**config.mk**
```make
export PLATFORM = ihp-sg13g2
export DESIGN_NAME = sort_topn
export DESIGN_NICKNAME = d
export VERILOG_FILES = /design/src/rtl/sort_pkg.sv /design/src/rtl/sort_cell.sv /design/src/rtl/sort_topn.sv
export SDC_FILE = /design/constraint.sdc
export NUM_CORES = 1
export LEC_CHECK = 0
export ABC_CLOCK_PERIOD_IN_PS = 1850
export BUFFER_PORTS_ARGS = -buffer_cell sg13g2_buf_4
export CAP_MARGIN = 10
export CORE_ASPECT_RATIO = 0.8
export CORE_MARGIN = 20
export CORE_UTILIZATION = 55
export CTS_CLUSTER_DIAMETER = 30
export DETAILED_ROUTE_END_ITERATION = 7
export PLACE_DENSITY = 0.78
export SYNTH_ARGS = -nofsm -noshare
export SYNTH_HDL_FRONTEND = slang
export SYNTH_SLANG_ARGS = --single-unit
```
**constraint.sdc**
```tcl
create_clock -name clk -period 1.85 [get_ports clk]
set_input_delay 0.0925 -clock clk [delete_from_list [all_inputs] [get_ports clk]]
set_output_delay 0.0925 -clock clk [all_outputs]
set_load 0.02 [all_outputs]
```
**src/rtl/sort_pkg.sv**
```systemverilog
// Shared constants and width helpers for the top-N sorter.
// Consumers: sort_cell and sort_topn (optional sum path enabled by SORT_TOPN_SUM_EN).
package sort_pkg;

  localparam int DEF_W = 12;
  localparam int DEF_N = 16;

  function automatic int clog2(input int value);
    int r;
    r = 0;
    while ((1 << r) < value) begin
      r = r + 1;
    end
    return r;
  endfunction

  function automatic int sum_width(input int w, input int n);
    return w + clog2(n);
  endfunction

  function automatic int count_width(input int n);
    return clog2(n + 1);
  endfunction

endpackage

```
**src/rtl/sort_cell.sv**
```systemverilog
// One stage of the systolic insertion array: compares the incoming sample,
// then holds, shifts in the upstream entry, or loads the sample.
import sort_pkg::*;

module sort_cell #(
  parameter int W = DEF_W
) (
  input  logic         clk,
  input  logic         rst_x,
  input  logic         clr,
  input  logic         set,
  input  logic         en,
  input  logic [W-1:0] din,
  input  logic [W-1:0] prev_val,
  input  logic         prev_vld,
  input  logic         prev_take,
  output logic         take,
  output logic [W-1:0] val,
  output logic         vld,
  output logic [W-1:0] nxt_val,
  output logic         nxt_vld
);

  logic [W-1:0] val_q, val_d;
  logic         vld_q, vld_d;

  // Strict compare keeps a new sample below any equal entries already held.
  always_comb begin
    take    = !vld_q || (din > val_q);
    nxt_val = val_q;
    nxt_vld = vld_q;
    if (en && take) begin
      if (prev_take) begin
        nxt_val = prev_val;
        nxt_vld = prev_vld;
      end else begin
        nxt_val = din;
        nxt_vld = 1'b1;
      end
    end
    val_d = nxt_val;
    vld_d = nxt_vld;
    if (clr) begin
      val_d = set ? din : '0;
      vld_d = set;
    end
  end

  always_ff @(posedge clk or negedge rst_x) begin
    if (!rst_x) begin
      val_q <= '0;
      vld_q <= 1'b0;
    end else begin
      val_q <= val_d;
      vld_q <= vld_d;
    end
  end

  assign val = val_q;
  assign vld = vld_q;

endmodule

```
**src/rtl/sort_topn.sv**
```systemverilog
// Retains the N largest samples of a frame and snapshots max/min/sum/count on FrameEnd.
// Define SORT_TOPN_SUM_EN to build the running-sum path; otherwise DataSumOut is 0.
import sort_pkg::*;

module sort_topn #(
  parameter  int W  = DEF_W,
  parameter  int N  = DEF_N,
  localparam int SW = sum_width(W, N),
  localparam int CW = count_width(N)
) (
  input  logic          clk,
  input  logic          rst_x,
  input  logic          FrameStart,
  input  logic          DataEn,
  input  logic [W-1:0]  DataIn,
  input  logic          FrameEnd,
  output logic [W-1:0]  DataMax,
  output logic [W-1:0]  DataMin,
  output logic [SW-1:0] DataSumOut,
  output logic [CW-1:0] Count,
  output logic          OutValid
);

  logic [W-1:0] val_w      [N];
  logic [W-1:0] nxt_val_w  [N];
  logic [W-1:0] prev_val_w [N];
  logic [N-1:0] vld_w, nxt_vld_w, prev_vld_w, take_w, prev_take_w;

  // A clear that also carries a sample (and is not closing a frame) seeds a fresh frame.
  logic set_first;
  assign set_first = FrameStart && DataEn && !FrameEnd;

  for (genvar i = 0; i < N; i++) begin : g_cell
    if (i == 0) begin : g_head
      assign prev_val_w[i]  = '0;
      assign prev_vld_w[i]  = 1'b0;
      assign prev_take_w[i] = 1'b0;
    end else begin : g_body
      assign prev_val_w[i]  = val_w[i-1];
      assign prev_vld_w[i]  = vld_w[i-1];
      assign prev_take_w[i] = take_w[i-1];
    end

    sort_cell #(.W(W)) u_cell (
      .clk      (clk),
      .rst_x    (rst_x),
      .clr      (FrameStart),
      .set      ((i == 0) ? set_first : 1'b0),
      .en       (DataEn),
      .din      (DataIn),
      .prev_val (prev_val_w[i]),
      .prev_vld (prev_vld_w[i]),
      .prev_take(prev_take_w[i]),
      .take     (take_w[i]),
      .val      (val_w[i]),
      .vld      (vld_w[i]),
      .nxt_val  (nxt_val_w[i]),
      .nxt_vld  (nxt_vld_w[i])
    );
  end

  logic          accept;
  logic [W-1:0]  max_nxt, min_nxt;
  logic [CW-1:0] cnt_q, cnt_d, cnt_nxt;
  logic [SW-1:0] sum_nxt;

  // The last cell taking the sample means it is retained rather than dropped.
  assign accept = DataEn && take_w[N-1];

  always_comb begin
    max_nxt = nxt_vld_w[0] ? nxt_val_w[0] : '0;
    min_nxt = '0;
    for (int k = 0; k < N; k++) begin
      if (nxt_vld_w[k]) begin
        min_nxt = nxt_val_w[k];
      end
    end
  end

  always_comb begin
    cnt_nxt = cnt_q;
    if (accept && !vld_w[N-1]) begin
      cnt_nxt = cnt_q + CW'(1);
    end
    cnt_d = cnt_nxt;
    if (FrameStart) begin
      cnt_d = set_first ? CW'(1) : '0;
    end
  end

  always_ff @(posedge clk or negedge rst_x) begin
    if (!rst_x) begin
      cnt_q <= '0;
    end else begin
      cnt_q <= cnt_d;
    end
  end

`ifdef SORT_TOPN_SUM_EN
  logic [SW-1:0] sum_q, sum_d, evict;

  // Eviction only subtracts when the array was full before this sample.
  always_comb begin
    evict   = vld_w[N-1] ? SW'(val_w[N-1]) : '0;
    sum_nxt = sum_q;
    if (accept) begin
      sum_nxt = sum_q + SW'(DataIn) - evict;
    end
    sum_d = sum_nxt;
    if (FrameStart) begin
      sum_d = set_first ? SW'(DataIn) : '0;
    end
  end

  always_ff @(posedge clk or negedge rst_x) begin
    if (!rst_x) begin
      sum_q <= '0;
    end else begin
      sum_q <= sum_d;
    end
  end
`else
  assign sum_nxt = '0;
`endif

  logic [W-1:0]  data_max_q, data_max_d, data_min_q, data_min_d;
  logic [SW-1:0] data_sum_q, data_sum_d;
  logic [CW-1:0] count_q, count_d;
  logic          out_valid_q, out_valid_d;

  // Snapshot the post-insertion, pre-clear view so a closing sample is counted.
  always_comb begin
    data_max_d  = data_max_q;
    data_min_d  = data_min_q;
    data_sum_d  = data_sum_q;
    count_d     = count_q;
    out_valid_d = FrameEnd;
    if (FrameEnd) begin
      data_max_d = max_nxt;
      data_min_d = min_nxt;
      data_sum_d = sum_nxt;
      count_d    = cnt_nxt;
    end
  end

  always_ff @(posedge clk or negedge rst_x) begin
    if (!rst_x) begin
      data_max_q  <= '0;
      data_min_q  <= '0;
      data_sum_q  <= '0;
      count_q     <= '0;
      out_valid_q <= 1'b0;
    end else begin
      data_max_q  <= data_max_d;
      data_min_q  <= data_min_d;
      data_sum_q  <= data_sum_d;
      count_q     <= count_d;
      out_valid_q <= out_valid_d;
    end
  end

  assign DataMax    = data_max_q;
  assign DataMin    = data_min_q;
  assign DataSumOut = data_sum_q;
  assign Count      = count_q;
  assign OutValid   = out_valid_q;

endmodule

```
---- Word level (Yosys, flattened, before mapping) ----
Index checks and enable logic that the tools add are counted.
word-level totals
  bits in registers ....................... 243
  bits in latches ......................... 0
  RAM bits ................................ 0
  memory bits (read-only) ................. 0
  input bits .............................. 17
  output and inout bits ................... 46
  word-level logic and storage cells ...... 220
  memories ................................ 0
operators by class
  add/sub/neg operators ................... 1
  multipliers ............................. 0
  div/mod/pow operators ................... 0
  order comparisons ....................... 16
  equality and inequality tests ........... 0
  shift operators ......................... 0
  muxes and demuxes ....................... 114
  bitwise operators ....................... 0
  reductions and logical operators ........ 52
operator list
  cell                                                            count
  12-bit two-way mux                                              64
  12-bit greater-than comparator                                  16
  1-bit two-way mux                                               48
  1-bit logical AND                                               19
  1-bit zero test                                                 17
  1-bit logical OR                                                16
  5-bit two-way mux                                               2
  5-bit by 1-bit adder with 5-bit output (second input constant)  1

---- Depth between registers and ports, before layout ----
Gate-level depths: netlist of the first run.
  word-level depth ........................ 20
  mapped depth ............................ 19
  depth with buffers taken out ............ 12

---- By module ----
From an unflattened synthesis of the first run, not the netlist that was laid out.
unflattened totals
  cells, all modules ...................... 2889
  area, all modules ....................... 40704.2 um^2
by module, submodules not included
  module     instances  cells each  area an instance (um^2)  sequential area each (um^2)
  sort_cell  16         147         2141.0                   636.9
  sort_topn  1          537         6448.9                   1714.6

---- Worst setup path before layout of the first run ----
OpenSTA, ideal clock, no wires.
  path kind ............................... reg-to-reg
  start ................................... register g_cell[8].u_cell.val_q[5]
  end ..................................... register data_min_q[2] (netlist: DataMin[2])
  setup time .............................. 127 ps
  data arrival time ....................... 1851 ps
  data required time ...................... 1723 ps
  path slack .............................. -128 ps
  stages on the path, launching flop included .. 17
  path buffers ............................ 4
  period minus slack after synthesis ...... 1978 ps
  cell sequence ........................... dfrbpq_1 > buf_1 > xor2_1 > nor4_1 > nand4_1 > or3_1 > a21oi_1 > buf_4 > nand2b_1 > buf_2 > buf_8 > mux2_1 > mux2_1 > nor3_1 > o21ai_1 > o21ai_1 > a21oi_1
between the ends
  word-level cells in the longest chain between the ends .. 12
  elaborated cells between the ends (all ways) .. 17
  those cells by class .................... order compare (1); mux (14); reduce/logical (2)
RTL lines
  item                                                            RTL line          text
  from (decl)                                                     sort_cell.sv:24   logic [W-1:0] val_q, val_d;
  from (signal assigned)                                          sort_cell.sv:54   val_q <= val_d;
  12-bit greater-than comparator (*)                              sort_cell.sv:29   take = !vld_q || (din > val_q);
  1-bit logical OR (*)                                            sort_cell.sv:29
  1-bit logical AND                                               sort_cell.sv:32   if (en && take) begin
  12-bit two-way mux / 1-bit two-way mux (equally long branches)  sort_cell.sv:32
  12-bit two-way mux                                              sort_topn.sv:74   if (nxt_vld_w[k]) begin
  12-bit two-way mux (*) (7 in series)                            sort_topn.sv:74
  to (signal assigned)                                            sort_topn.sv:155  data_min_q <= data_min_d;
  to (decl)                                                       sort_topn.sv:126  logic [W-1:0] data_max_q, data_max_d, data_min_q, data_min_d;
Every way passes the cells marked *; elsewhere a longest branch is shown, timed or not.
A chain may end at the register's enable or synchronous reset.

---- Final worst setup path of the first run ----
  start ................................... register g_cell[9].u_cell.val_q[8]
  end ..................................... register data_min_q[3] (netlist: DataMin[3])
between the ends
  word-level cells in the longest chain between the ends .. 11
  elaborated cells between the ends (all ways) .. 16
  those cells by class .................... order compare (1); mux (13); reduce/logical (2)
RTL lines
  item                                                            RTL line
  from (decl)                                                     sort_cell.sv:24
  from (signal assigned)                                          sort_cell.sv:54
  12-bit greater-than comparator (*)                              sort_cell.sv:29
  1-bit logical OR (*)                                            sort_cell.sv:29
  1-bit logical AND                                               sort_cell.sv:32
  12-bit two-way mux / 1-bit two-way mux (equally long branches)  sort_cell.sv:32
  12-bit two-way mux                                              sort_topn.sv:74
  12-bit two-way mux (*) (6 in series)                            sort_topn.sv:74
Marks and branches as above.

==> metrics.txt, run 1 <==
outcome=complete, but fails checks; failing checks=design-rule violations, max-fanout violations, negative setup slack; CP startpoint kind=flip-flop; Vias/cell=8.72; most frequent cells in the layout=buf_1 (959), buf_2 (255), o21ai_1 (246), nor2_1 (205), dfrbpq_1 (199); Layout area overhead=48.4%; fin crit period=3.13 ns; synthesized instance count=2801; Final Max Slew Viols=0; grt total ovfl=0; xor and xnor area share after synthesis=3.99%; row cnt=61; dpl ws=-0.757 ns; Antenna Nets Post-Route=0; setup slack after layout=-1.28 ns; IO Count=63; Reg clk slew, reported paths=0.03 ns; clk sinks=243; final instance area=56800 µm²; synthesis-stage register bit count=243; Die ar.=92400 µm²; RSZ-0062 raised after global routing=true; GRT Overall Usage=22.8%; RR Startpoint=g_cell[9].u_cell.val[8]$_DFF_PN0_; die width=335 µm; commonest non-fill, non-tap cell in the layout=buf_1; CTS H-Tree Depth=4; HP Class=in -> reg; Final #Nets=4060; fmax=320 MHz; CTS tree=built; Port Buffers=46; min-delay src=FrameEnd; Leakage=1410 nW; Max clock buf depth=3; drt first pass iters=8; core box area=67800 µm²; Compound-Gate Fraction of Synth Area=16.2%; Ys Warns=1; clock root buffer master=buf_16; vias in the first global route=28900; Final Hold Fails=0; max-fanout violation count=1; R2R cell count=15; worst hold path cell count=2; Iter 0 DRT Violations=6837; post-detail-place hpwl=99.4 mm; post-synthesis cell type count=44; Die H=276 µm; Util after Layout=83.7%; worst endpoint required time=2.06 ns; Final Skew=0.0372 ns; Setup CP Type=reg -> reg; fin crit share=169%; Post-Syn Area=38200 µm²; tapcell count=0; multiplexer share of the synthesized area=10.2%; Power Dens Cells=416 nW/µm²; pin count of the biggest net entering global routing=17; Remaining DRCs=40; Routed WL=208 mm; simple-gate share of the synthesized area=26.4%; drt wl/cell=50.8 µm; post-place instance area=45700 µm²; combinational family with the most area after synthesis=simple AND/OR/NAND/NOR gates; crit path DAT=3.34 ns; Worst-Margin Slew=0.454 ns; R2R Path End=DataMin[3]$_DFFE_PN0P_; antenna violations before repair=0; Peak VDD IR=0.0128 V; setup violators final=222; Slew HR=81.9%; Inserted Diodes=0; Initial Utilization=56.4%; Hold EP=OutValid$_DFF_PN0_; share of cells above drive strength 1=26.1%; r2r setup slk=-1.28 ns; critical path capture point type=flip-flop; worst-skew pair later-pin latency=0.36 ns; syn avg cell area=13.7 µm²; first-pass GRT wire length=238 mm; CP Max Fanout=5; CTS Buf Count=82; vias=35700; register area share after synthesis=31.1%; Max-Cap Viols=0; RePlAce Congestion=0.655
state kept, by name, summed over array words and instances (netlist names):
| signal | cells |
|---|---|
| g_cell.u_cell.val | 192 |
| OutValid | 1 |
| g_cell.u_cell.vld | 16 |
| DataMin | 12 |
| cnt_q | 5 |
| Count | 5 |
| DataMax | 12 |
final cells by class:
type	instances	area, µm²
clock inverters	31	225
flip-flops and latches	243	12000
fillers	1851	11100
multi-input cells	2073	23100
tie cells	16	116
inverters	114	668
clock buffers	109	4730
repair buffers	1513	15900
worst max-delay path, cell delays in order, from the launching register on:
cell and delay [ns]:
dfrbpq_2 0.21, buf_8 0.09, nand2b_1 0.13, o21ai_1 0.29, a21oi_1 0.19, o21ai_1 0.25
nor4_2 0.14, buf_1 0.12, nor3_2 0.12, buf_4 0.14, buf_4 0.11, o21ai_1 0.16
nor4_2 0.31, nand4_1 0.38, a21oi_2 0.21, o21ai_1 0.13
cell families (layout without fill, tap and decap cells):
group | Yosys count | in the layout
buf+inv | 484 | 1767
compound gates | 600 | 600
other cells | 1 | 16
mux | 214 | 214
simple gates | 1154 | 1154
xor+xnor | 105 | 105
flops | 243 | 243
cell usage after synthesis (all sizes together):
library cell | number | share of area (%)
or4 | 8 | 0.30
nor2 | 273 | 5.2
nand3 | 41 | 0.97
a21oi | 157 | 3.8
tielo | 1 | 0.019
nand2b | 137 | 3.3
and4 | 8 | 0.30
nand4 | 50 | 1.4
mux2 | 214 | 10
buf | 370 | 10
a22oi | 73 | 2.1
inv | 114 | 1.7
or3 | 11 | 0.37
xnor2 | 56 | 2.1
and2 | 138 | 3.3
dfrbpq | 243 | 31
and3 | 11 | 0.37
or2 | 25 | 0.59
nand3b | 9 | 0.30
nor3 | 77 | 1.9
o21ai | 246 | 5.8
a221oi | 86 | 3.3
a21o | 38 | 1.3
nor2b | 88 | 2.1
nor4 | 48 | 1.6
nand2 | 230 | 4.4
xor2 | 49 | 1.9
repair_timing:
item / 4_1_cts / 5_1_grt
setup endpoints to repair: 137 / 211
gates resized for setup: 238 / 540
setup buffers: 241 / 249
pin swaps: 177 / 259
hold endpoints to repair: 5 / 0
hold buffers: 2 / 0
routing by layer:
| layer | global-route usage (%) | up-vias | wire [µm] |
|---|---|---|---|
| Metal3 | 31.2 | 6554 | 67700 |
| Metal1 | - | 12200 | - |
| Metal2 | 50.7 | 15200 | 66400 |
| Metal5 | 1.09 | - | 9180 |
| Metal4 | 11.2 | 1703 | 65000 |
worst max path at each step:
stage / from / to / slack (ns) / depth (start not counted)
6_report: g_cell[9].u_cell.val[8]$_DFF_PN0_ / DataMin[3]$_DFFE_PN0P_ / -1.28 / 15
5_1_grt: g_cell[9].u_cell.val[8]$_DFF_PN0_ / DataMin[3]$_DFFE_PN0P_ / -1.12 / 15
3_3_place_gp: DataIn[7] / DataMin[3]$_DFFE_PN0P_ / -0.66 / 17
2_1_floorplan: g_cell[3].u_cell.val[10]$_DFF_PN0_ / DataMin[7]$_DFFE_PN0P_ / -0.07 / 15
3_5_place_dp: DataIn[7] / DataMin[3]$_DFFE_PN0P_ / -0.76 / 17
4_1_cts: g_cell[2].u_cell.val[10]$_DFF_PN0_ / DataMin[7]$_DFFE_PN0P_ / -0.49 / 15
report_power, final:
| group | internal (mW) | total, mW | switching, mW |
|---|---|---|---|
| registers | 7.46 | 7.70 | 0.239 |
| logic | 1.72 | 4.38 | 2.65 |
| clock network | 8.22 | 11.5 | 3.33 |
| total | 17.4 | 23.6 | 6.22 |
through the flow:
stage               TNS, ns  std cells  total power, mW  hold WS [ns]
global placement     -20.34       3695             10.5         0.269
floorplan            -0.287       2816             9.27         0.125
CTS                   -10.0       3979             21.9        0.0233
global route         -71.92       4099             23.6        0.0554
detailed placement   -33.78       3695             10.6         0.277
finish               -79.78       4099             23.6        0.0777
No activity file was read; power rests on OpenSTA's default activity.
==> run 2: changes to the inputs <==
CORE_UTILIZATION = 30   (was 55)
PLACE_DENSITY = 0.48   (was 0.78)
==> run 2 against run 1 <==
Against the previous run:
- the flow finishes with violations (max-fanout violations, negative setup slack)
- combinational power down 22%
- flip-flop and latch count did not move
- setup slack improved by 0.64 ns
- largest cell class unchanged
- highest routed layer unchanged
==> metrics.txt, run 2 (same netlist as run 1, synthesis figures left out) <==
outcome=complete, but fails checks; failing checks=max-fanout violations, negative setup slack; CTS Buf Count=99; Top delay family on crit path=compound AO/OA/AOI/OAI gates; WP depth=15; Remaining DRCs=0; Slowest-stage cell, CP=a221oi_1; Layout fillers=7717; RSZ-0062 raised after global routing=true; CP startpoint=g_cell[1].u_cell.val[11]$_DFF_PN0_; WL Metal2=60.5 mm; Final #Nets=4001; Critical path buffers and inverters=4; Cells after DPL=3736; fmax=402 MHz; GRT Metal2 Usage=23.0%; fin crit period=2.49 ns; GRT Overall Usage=10.7%; Iter 0 DRT Violations=1571; HP Class=in -> reg; Max clock buf depth=3; GRT Metal3 Usage=19.8%; RePlAce Congestion=0.532; CP peak stage delay=0.32 ns; critical path capture point type=flip-flop; Die H=359 µm; Port Buffers=46; Slew HR=85.4%; Critical Path Sink=DataMin[1]$_DFFE_PN0P_; Max-Cap Viols=0; setup slack after layout=-0.641 ns; Final Hold Fails=0; r2r setup slk=-0.64 ns; core box area=125000 µm²; fin crit share=135%; IO Count=63; setup tns final=-14.34 ns; pin count of the biggest net entering global routing=17; grt total ovfl=0; R2R cell count=15; Worst-Margin Slew=0.365 ns; Die ar.=158000 µm²; post-place instance area=46100 µm²; Inserted Diodes=0; max-fanout violation count=1; most frequent cells in the layout=buf_1 (1001), o21ai_1 (246), nor2_1 (237), dfrbpq_1 (216), nand2_1 (201); tapcell count=0; RR Startpoint=g_cell[1].u_cell.val[11]$_DFF_PN0_; worst-skew pair later-pin latency=0.34 ns; Peak VDD IR=0.0144 V; Routed WL=134 mm; Final Max Slew Viols=0; CP most frequent cell=a221oi_1; max reg flops=192; commonest non-fill, non-tap cell in the layout=buf_1; area of the multi-input gates=22500 µm²; Final Skew=0.00787 ns; clk sinks=243; Vias/cell=6.16; R2R Path End=DataMin[1]$_DFFE_PN0P_; Util after Layout=44.0%; clock root buffer master=buf_16; vias=25000; drt first pass iters=5; Most Used Layer, Global Route=Metal2; antenna violations before repair=0; vias in the first global route=24900; row cnt=83; drt wl/cell=33.1 µm; Initial Utilization=30.6%; CP startpoint kind=flip-flop; CP Max Fanout=6; CTS H-Tree Depth=4; post-detail-place hpwl=108 mm; wire length on Metal4=6.74 mm; Final Non-Filler Cells=4051; Design Power=23.5 mW; die width=439 µm; Reg clk slew, reported paths=0.02 ns; Layout area overhead=43.9%; CTS tree=built; Power Dens Cells=427 nW/µm²; Setup CP Type=reg -> reg; WL Metal3=66.2 mm; share of cells above drive strength 1=20.0%; final instance area=55000 µm²; first-pass GRT wire length=192 mm; Reg area=12000 µm²; routing usage on Metal4=0.279%; critical-path cell list=inv_1 > a221oi_1 > buf_2 > nand3_1 > a21o_1 > buf_1 > a21o_2 > a221oi_1 > a22oi_1 > a221oi_1 > a221oi_1 > buf_2 > nor4_2 > or3_1 > a22oi_1; Antenna Nets Post-Route=0; setup violators final=82; Leakage=4800 nW; crit path DAT=2.70 ns; worst endpoint required time=2.06 ns
-- run 2: layout make-up --
class                      count  area share, %
multi-input combinational   2073           40.8
timing repair buffer        1437           25.8
sequential                   243           21.7
clock buffer                 123           9.74
inverter                     114           1.18
clock inverter                45          0.567
tie                           16          0.211
-- run 2: timing repair --
action / 4_1_cts / 5_1_grt
endpoints found under the setup margin: 94 / 184
resized for setup: 161 / 223
pin swaps: 120 / 125
endpoints found under the hold margin: 6 / 0
setup buffers: 107 / 98
hold buffers: 3 / 0
-- run 2: layer usage --
| metal | share of wire, % | vias to the layer above |
|---|---|---|
| Metal5 | 0.46 | - |
| Metal3 | 49 | 1025 |
| Metal4 | 5.0 | 40 |
| Metal1 | - | 12200 |
| Metal2 | 45 | 11700 |
-- run 2: worst reg2reg max path: stages, from the launching register on --
cell and delay (ns):
dfrbpq_1 0.21, inv_1 0.06, a221oi_1 0.12, buf_2 0.13, nand3_1 0.12, a21o_1 0.16, buf_1 0.08, a21o_2 0.16
a221oi_1 0.18, a22oi_1 0.13, a221oi_1 0.32, a221oi_1 0.18, buf_2 0.12, nor4_2 0.17, or3_1 0.18, a22oi_1 0.06
-- run 2: how the worst min path moves through the flow --
stage,from,to,slack (ns),cells past startpoint
detailed placement,FrameStart,g_cell[14].u_cell.val[5]$_DFF_PN0_,0.30,2
global route,DataIn[0],g_cell[0].u_cell.val[0]$_DFF_PN0_,0.13,4
CTS,DataIn[11],g_cell[0].u_cell.val[11]$_DFF_PN0_,0.11,4
finish,DataIn[3],g_cell[0].u_cell.val[3]$_DFF_PN0_,0.17,4
global placement,DataMax[6]$_DFFE_PN0P_,DataMax[6]$_DFFE_PN0P_,0.29,2
floorplan,FrameEnd,OutValid$_DFF_PN0_,0.12,0
-- run 2: power by group --
group          switching [mW]  total (mW)  internal (mW)
Clock                    3.13        12.5           9.32
Combinational            1.86        3.40           1.53
Sequential              0.171        7.63           7.46
Total                    5.16        23.5           18.3
-- run 2: metrics by stage --
stage / hold WS, ns / setup slack [ns]
2_1_floorplan: 0.125 / -0.0711
4_1_cts: 0.109 / -0.595
3_3_place_gp: 0.292 / -0.988
6_report: 0.166 / -0.641
3_5_place_dp: 0.295 / -1.05
5_1_grt: 0.128 / -0.765
==> run 3: changes to the inputs <==
ABC_CLOCK_PERIOD_IN_PS = unset   (was 1850)
PLACE_DENSITY = 0.46   (was 0.48)
SYNTH_HIERARCHICAL = 1   (was unset)
clock period = 2.45 ns   (was 1.85 ns; I/O delays follow)
==> run 3 against run 2 <==
Against the previous run:
- non-clock buffer count decreased by 488
- critical path depth grew 5
- the flow still finishes with violations (max-fanout violations, negative setup slack)
- synthesized cell count rose by 3.1%
- final area shrank 1.1%
- register-to-register slack better by 0.55 ns
- via count decreased by 8.6%
- clock power is 26% lower
- critical path type unchanged
- final cell count down 2.9%
- area after synthesis rose by 6.4%
- utilization decreased by 3.3 points
- wire length down 10%
- largest cell class unchanged
==> metrics.txt, run 3 <==
outcome=complete, but fails checks; grt total ovfl=0; HP Class=in -> reg; register area share after synthesis=29.2%; first-pass GRT wire length=179 mm; CP Max Fanout=5; tapcell count=0; clock power share=36.5%; Cells after DPL=3729; Initial Utilization=30.4%; max reg flops=192; vias=22800; setup violators final=12; setup slack after layout=-0.0915 ns; Antenna Nets Post-Route=0; Final Hold Fails=0; Iter 0 DRT Violations=1003; Cell Int Power=17.9 mW; Die ar.=167000 µm²; worst-skew pair later-pin latency=0.35 ns; max-fanout violation count=1; CTS Buf Count=103; Ys Warns=19; clock root buffer master=buf_16; Layout area overhead=33.8%; antenna violations before repair=0; most frequent cells after synthesis=o21ai_1 (393), inv_1 (336), nand2b_1 (303); fin crit period=2.54 ns; WL Metal3=64.1 mm; dpl ws=-0.511 ns; clk sinks=243; Max-Cap Viols=0; top post-synthesis cells by area=dfrbpq_1 (29%), mux2_2 (9.4%), mux2_1 (9.3%); Peak VDD IR=0.00733 V; Layout fillers=8427; Combinational Power Share=34.6%; Final Max Slew Viols=0; Die H=369 µm; wire length on Metal4=1.98 mm; GRT Overall Usage=9.33%; crit path DAT=2.77 ns; die width=452 µm; Inserted Diodes=0; Final Non-Filler Cells=3932; Slew HR=86.9%; worst hold path cell count=2; failing checks=max-fanout violations, negative setup slack; drt first pass iters=4; area of the multi-input gates=25300 µm²; synthesis-stage register bit count=243; Vias/cell=5.80; post-synthesis cell type count=34; Post-Syn Area=40700 µm²; CTS tree=built; Switch Pwr=7.44 mW; Util after Layout=40.7%; Routed WL=121 mm; fin crit share=104%; pin count of the biggest net entering global routing=26; post-detail-place hpwl=99.0 mm; vias in the first global route=24300; share of cells above drive strength 1=19.5%; Remaining DRCs=0; critical path capture point type=flip-flop; core box area=134000 µm²; CTS H-Tree Depth=4; drt wl/cell=30.7 µm; register share of total power=28.9%; Reg clk slew, reported paths=0.02 ns; Leakage=5350 nW; Max clock buf depth=3; switching portion of total power=29.3%; CP startpoint kind=flip-flop; top-count cell post-synth=o21ai_1; worst endpoint required time=2.68 ns; most frequent cells in the layout=buf_1 (653), o21ai_1 (393), inv_1 (363), nand2b_1 (303), dfrbpq_1 (231); synthesized instance count=2889; post-place instance area=48300 µm²; fmax=393 MHz; row cnt=86; IO Count=63; final instance area=54500 µm²; Setup CP Type=reg -> reg; Yosys top cell by area=dfrbpq_1; RSZ-0062 raised after global routing=true; Reg area=11900 µm²; top_reg_cell synth=dfrbpq_1; Final Skew=0.0152 ns; Port Buffers=46; commonest non-fill, non-tap cell in the layout=buf_1; RePlAce Congestion=0.476; syn avg cell area=14.1 µm²; Power Dens Cells=466 nW/µm²; R2R cell count=20; Worst-Margin Slew=0.328 ns; Final #Nets=3886; Yosys top cell area share=29.2%; WL Metal2=54.6 mm
## run 3: logic make-up (layout without fill, tap and decap cells)
family / after synthesis / count (layout) / share of synthesized area [%]
AO/OA/AOI/OAI: 635 / 635 / 15.2
XOR/XNOR: 85 / 85 / 3.03
buffers and inverters: 499 / 1453 / 8.80
flip-flops: 243 / 243 / 29.2
multiplexers: 400 / 400 / 18.7
other: 1 / 90 / 0.0178
AND/OR/NAND/NOR: 1026 / 1026 / 25.0
## run 3: timing repair
| action | 4_1_cts | 5_1_grt |
|---|---|---|
| pin swaps | 60 | 32 |
| gates cloned | 0 | 0 |
| hold endpoints to repair | 1 | 0 |
| setup buffers | 27 | 8 |
| endpoints found under the setup margin | 12 | 12 |
| resized for setup | 63 | 13 |
| hold buffers | 1 | 0 |
## run 3: worst paths after layout
kind                                                    from                                   to  slack, ns
max                        g_cell[0].u_cell/val[8]$_DFF_PN0_               DataMin[9]$_DFFE_PN0P_      -0.09
min                                               FrameStart   g_cell[11].u_cell/val[1]$_DFF_PN0_       0.08
max reg2reg                g_cell[0].u_cell/val[8]$_DFF_PN0_               DataMin[9]$_DFFE_PN0P_      -0.09
min reg2reg                          DataMax[11]$_DFFE_PN0P_              DataMax[11]$_DFFE_PN0P_       0.29
max in group asynchronous                              rst_x               DataMin[1]$_DFFE_PN0P_       1.50
min in group asynchronous                              rst_x  g_cell[15].u_cell/val[11]$_DFF_PN0_       0.17
## run 3: area by class of cell
cell class,count,share of cell area [%]
timing repair buffer,949,16.8
inverter,336,3.36
clock buffer,119,9.67
sequential,243,21.9
multi-input combinational,2146,46.5
clock inverter,49,0.583
tie,90,1.20
## run 3: critical path, stage by stage, from the launching register on
cell,delay [ns]
dfrbpq_2,0.20
xnor2_1,0.09
and4_1,0.18
nand4_1,0.15
buf_2,0.13
buf_1,0.07
or2_1,0.12
inv_2,0.03
o21ai_1,0.08
buf_4,0.11
buf_8,0.08
buf_8,0.07
o21ai_1,0.11
inv_1,0.06
mux2_2,0.14
nor2b_1,0.07
o21ai_1,0.08
buf_2,0.12
a221oi_1,0.28
o21ai_1,0.12
a21o_1,0.13
## run 3: power groups by stage
| stage | clock, mW | combinational (mW) | sequential (mW) |
|---|---|---|---|
| floorplan | 0 | 5.30 | 7.13 |
| global route | 9.54 | 9.57 | 7.42 |
| global placement | 0 | 8.44 | 7.33 |
| finish | 9.26 | 8.78 | 7.32 |
| CTS | 9.28 | 8.65 | 7.32 |
| detailed placement | 0 | 8.50 | 7.34 |
## run 3: metal layers
layer   track usage (%)  vias to the layer above  share of wire [%]
Metal5                0                        -                  0
Metal3             18.2                      353                 53
Metal1                -                    11900                  -
Metal2             19.0                    10600                 45
Metal4                0                        0                1.6
## run 3: through the flow
| stage | TNS, ns | power [mW] | hold WS [ns] |
|---|---|---|---|
| global route | -3.01 | 26.5 | 0.00827 |
| global placement | -5.32 | 15.8 | 0.257 |
| CTS | -0.0717 | 25.3 | 0.00705 |
| detailed placement | -6.31 | 15.8 | 0.259 |
| finish | -0.511 | 25.4 | 0.0772 |
| floorplan | 0 | 12.4 | 0.155 |
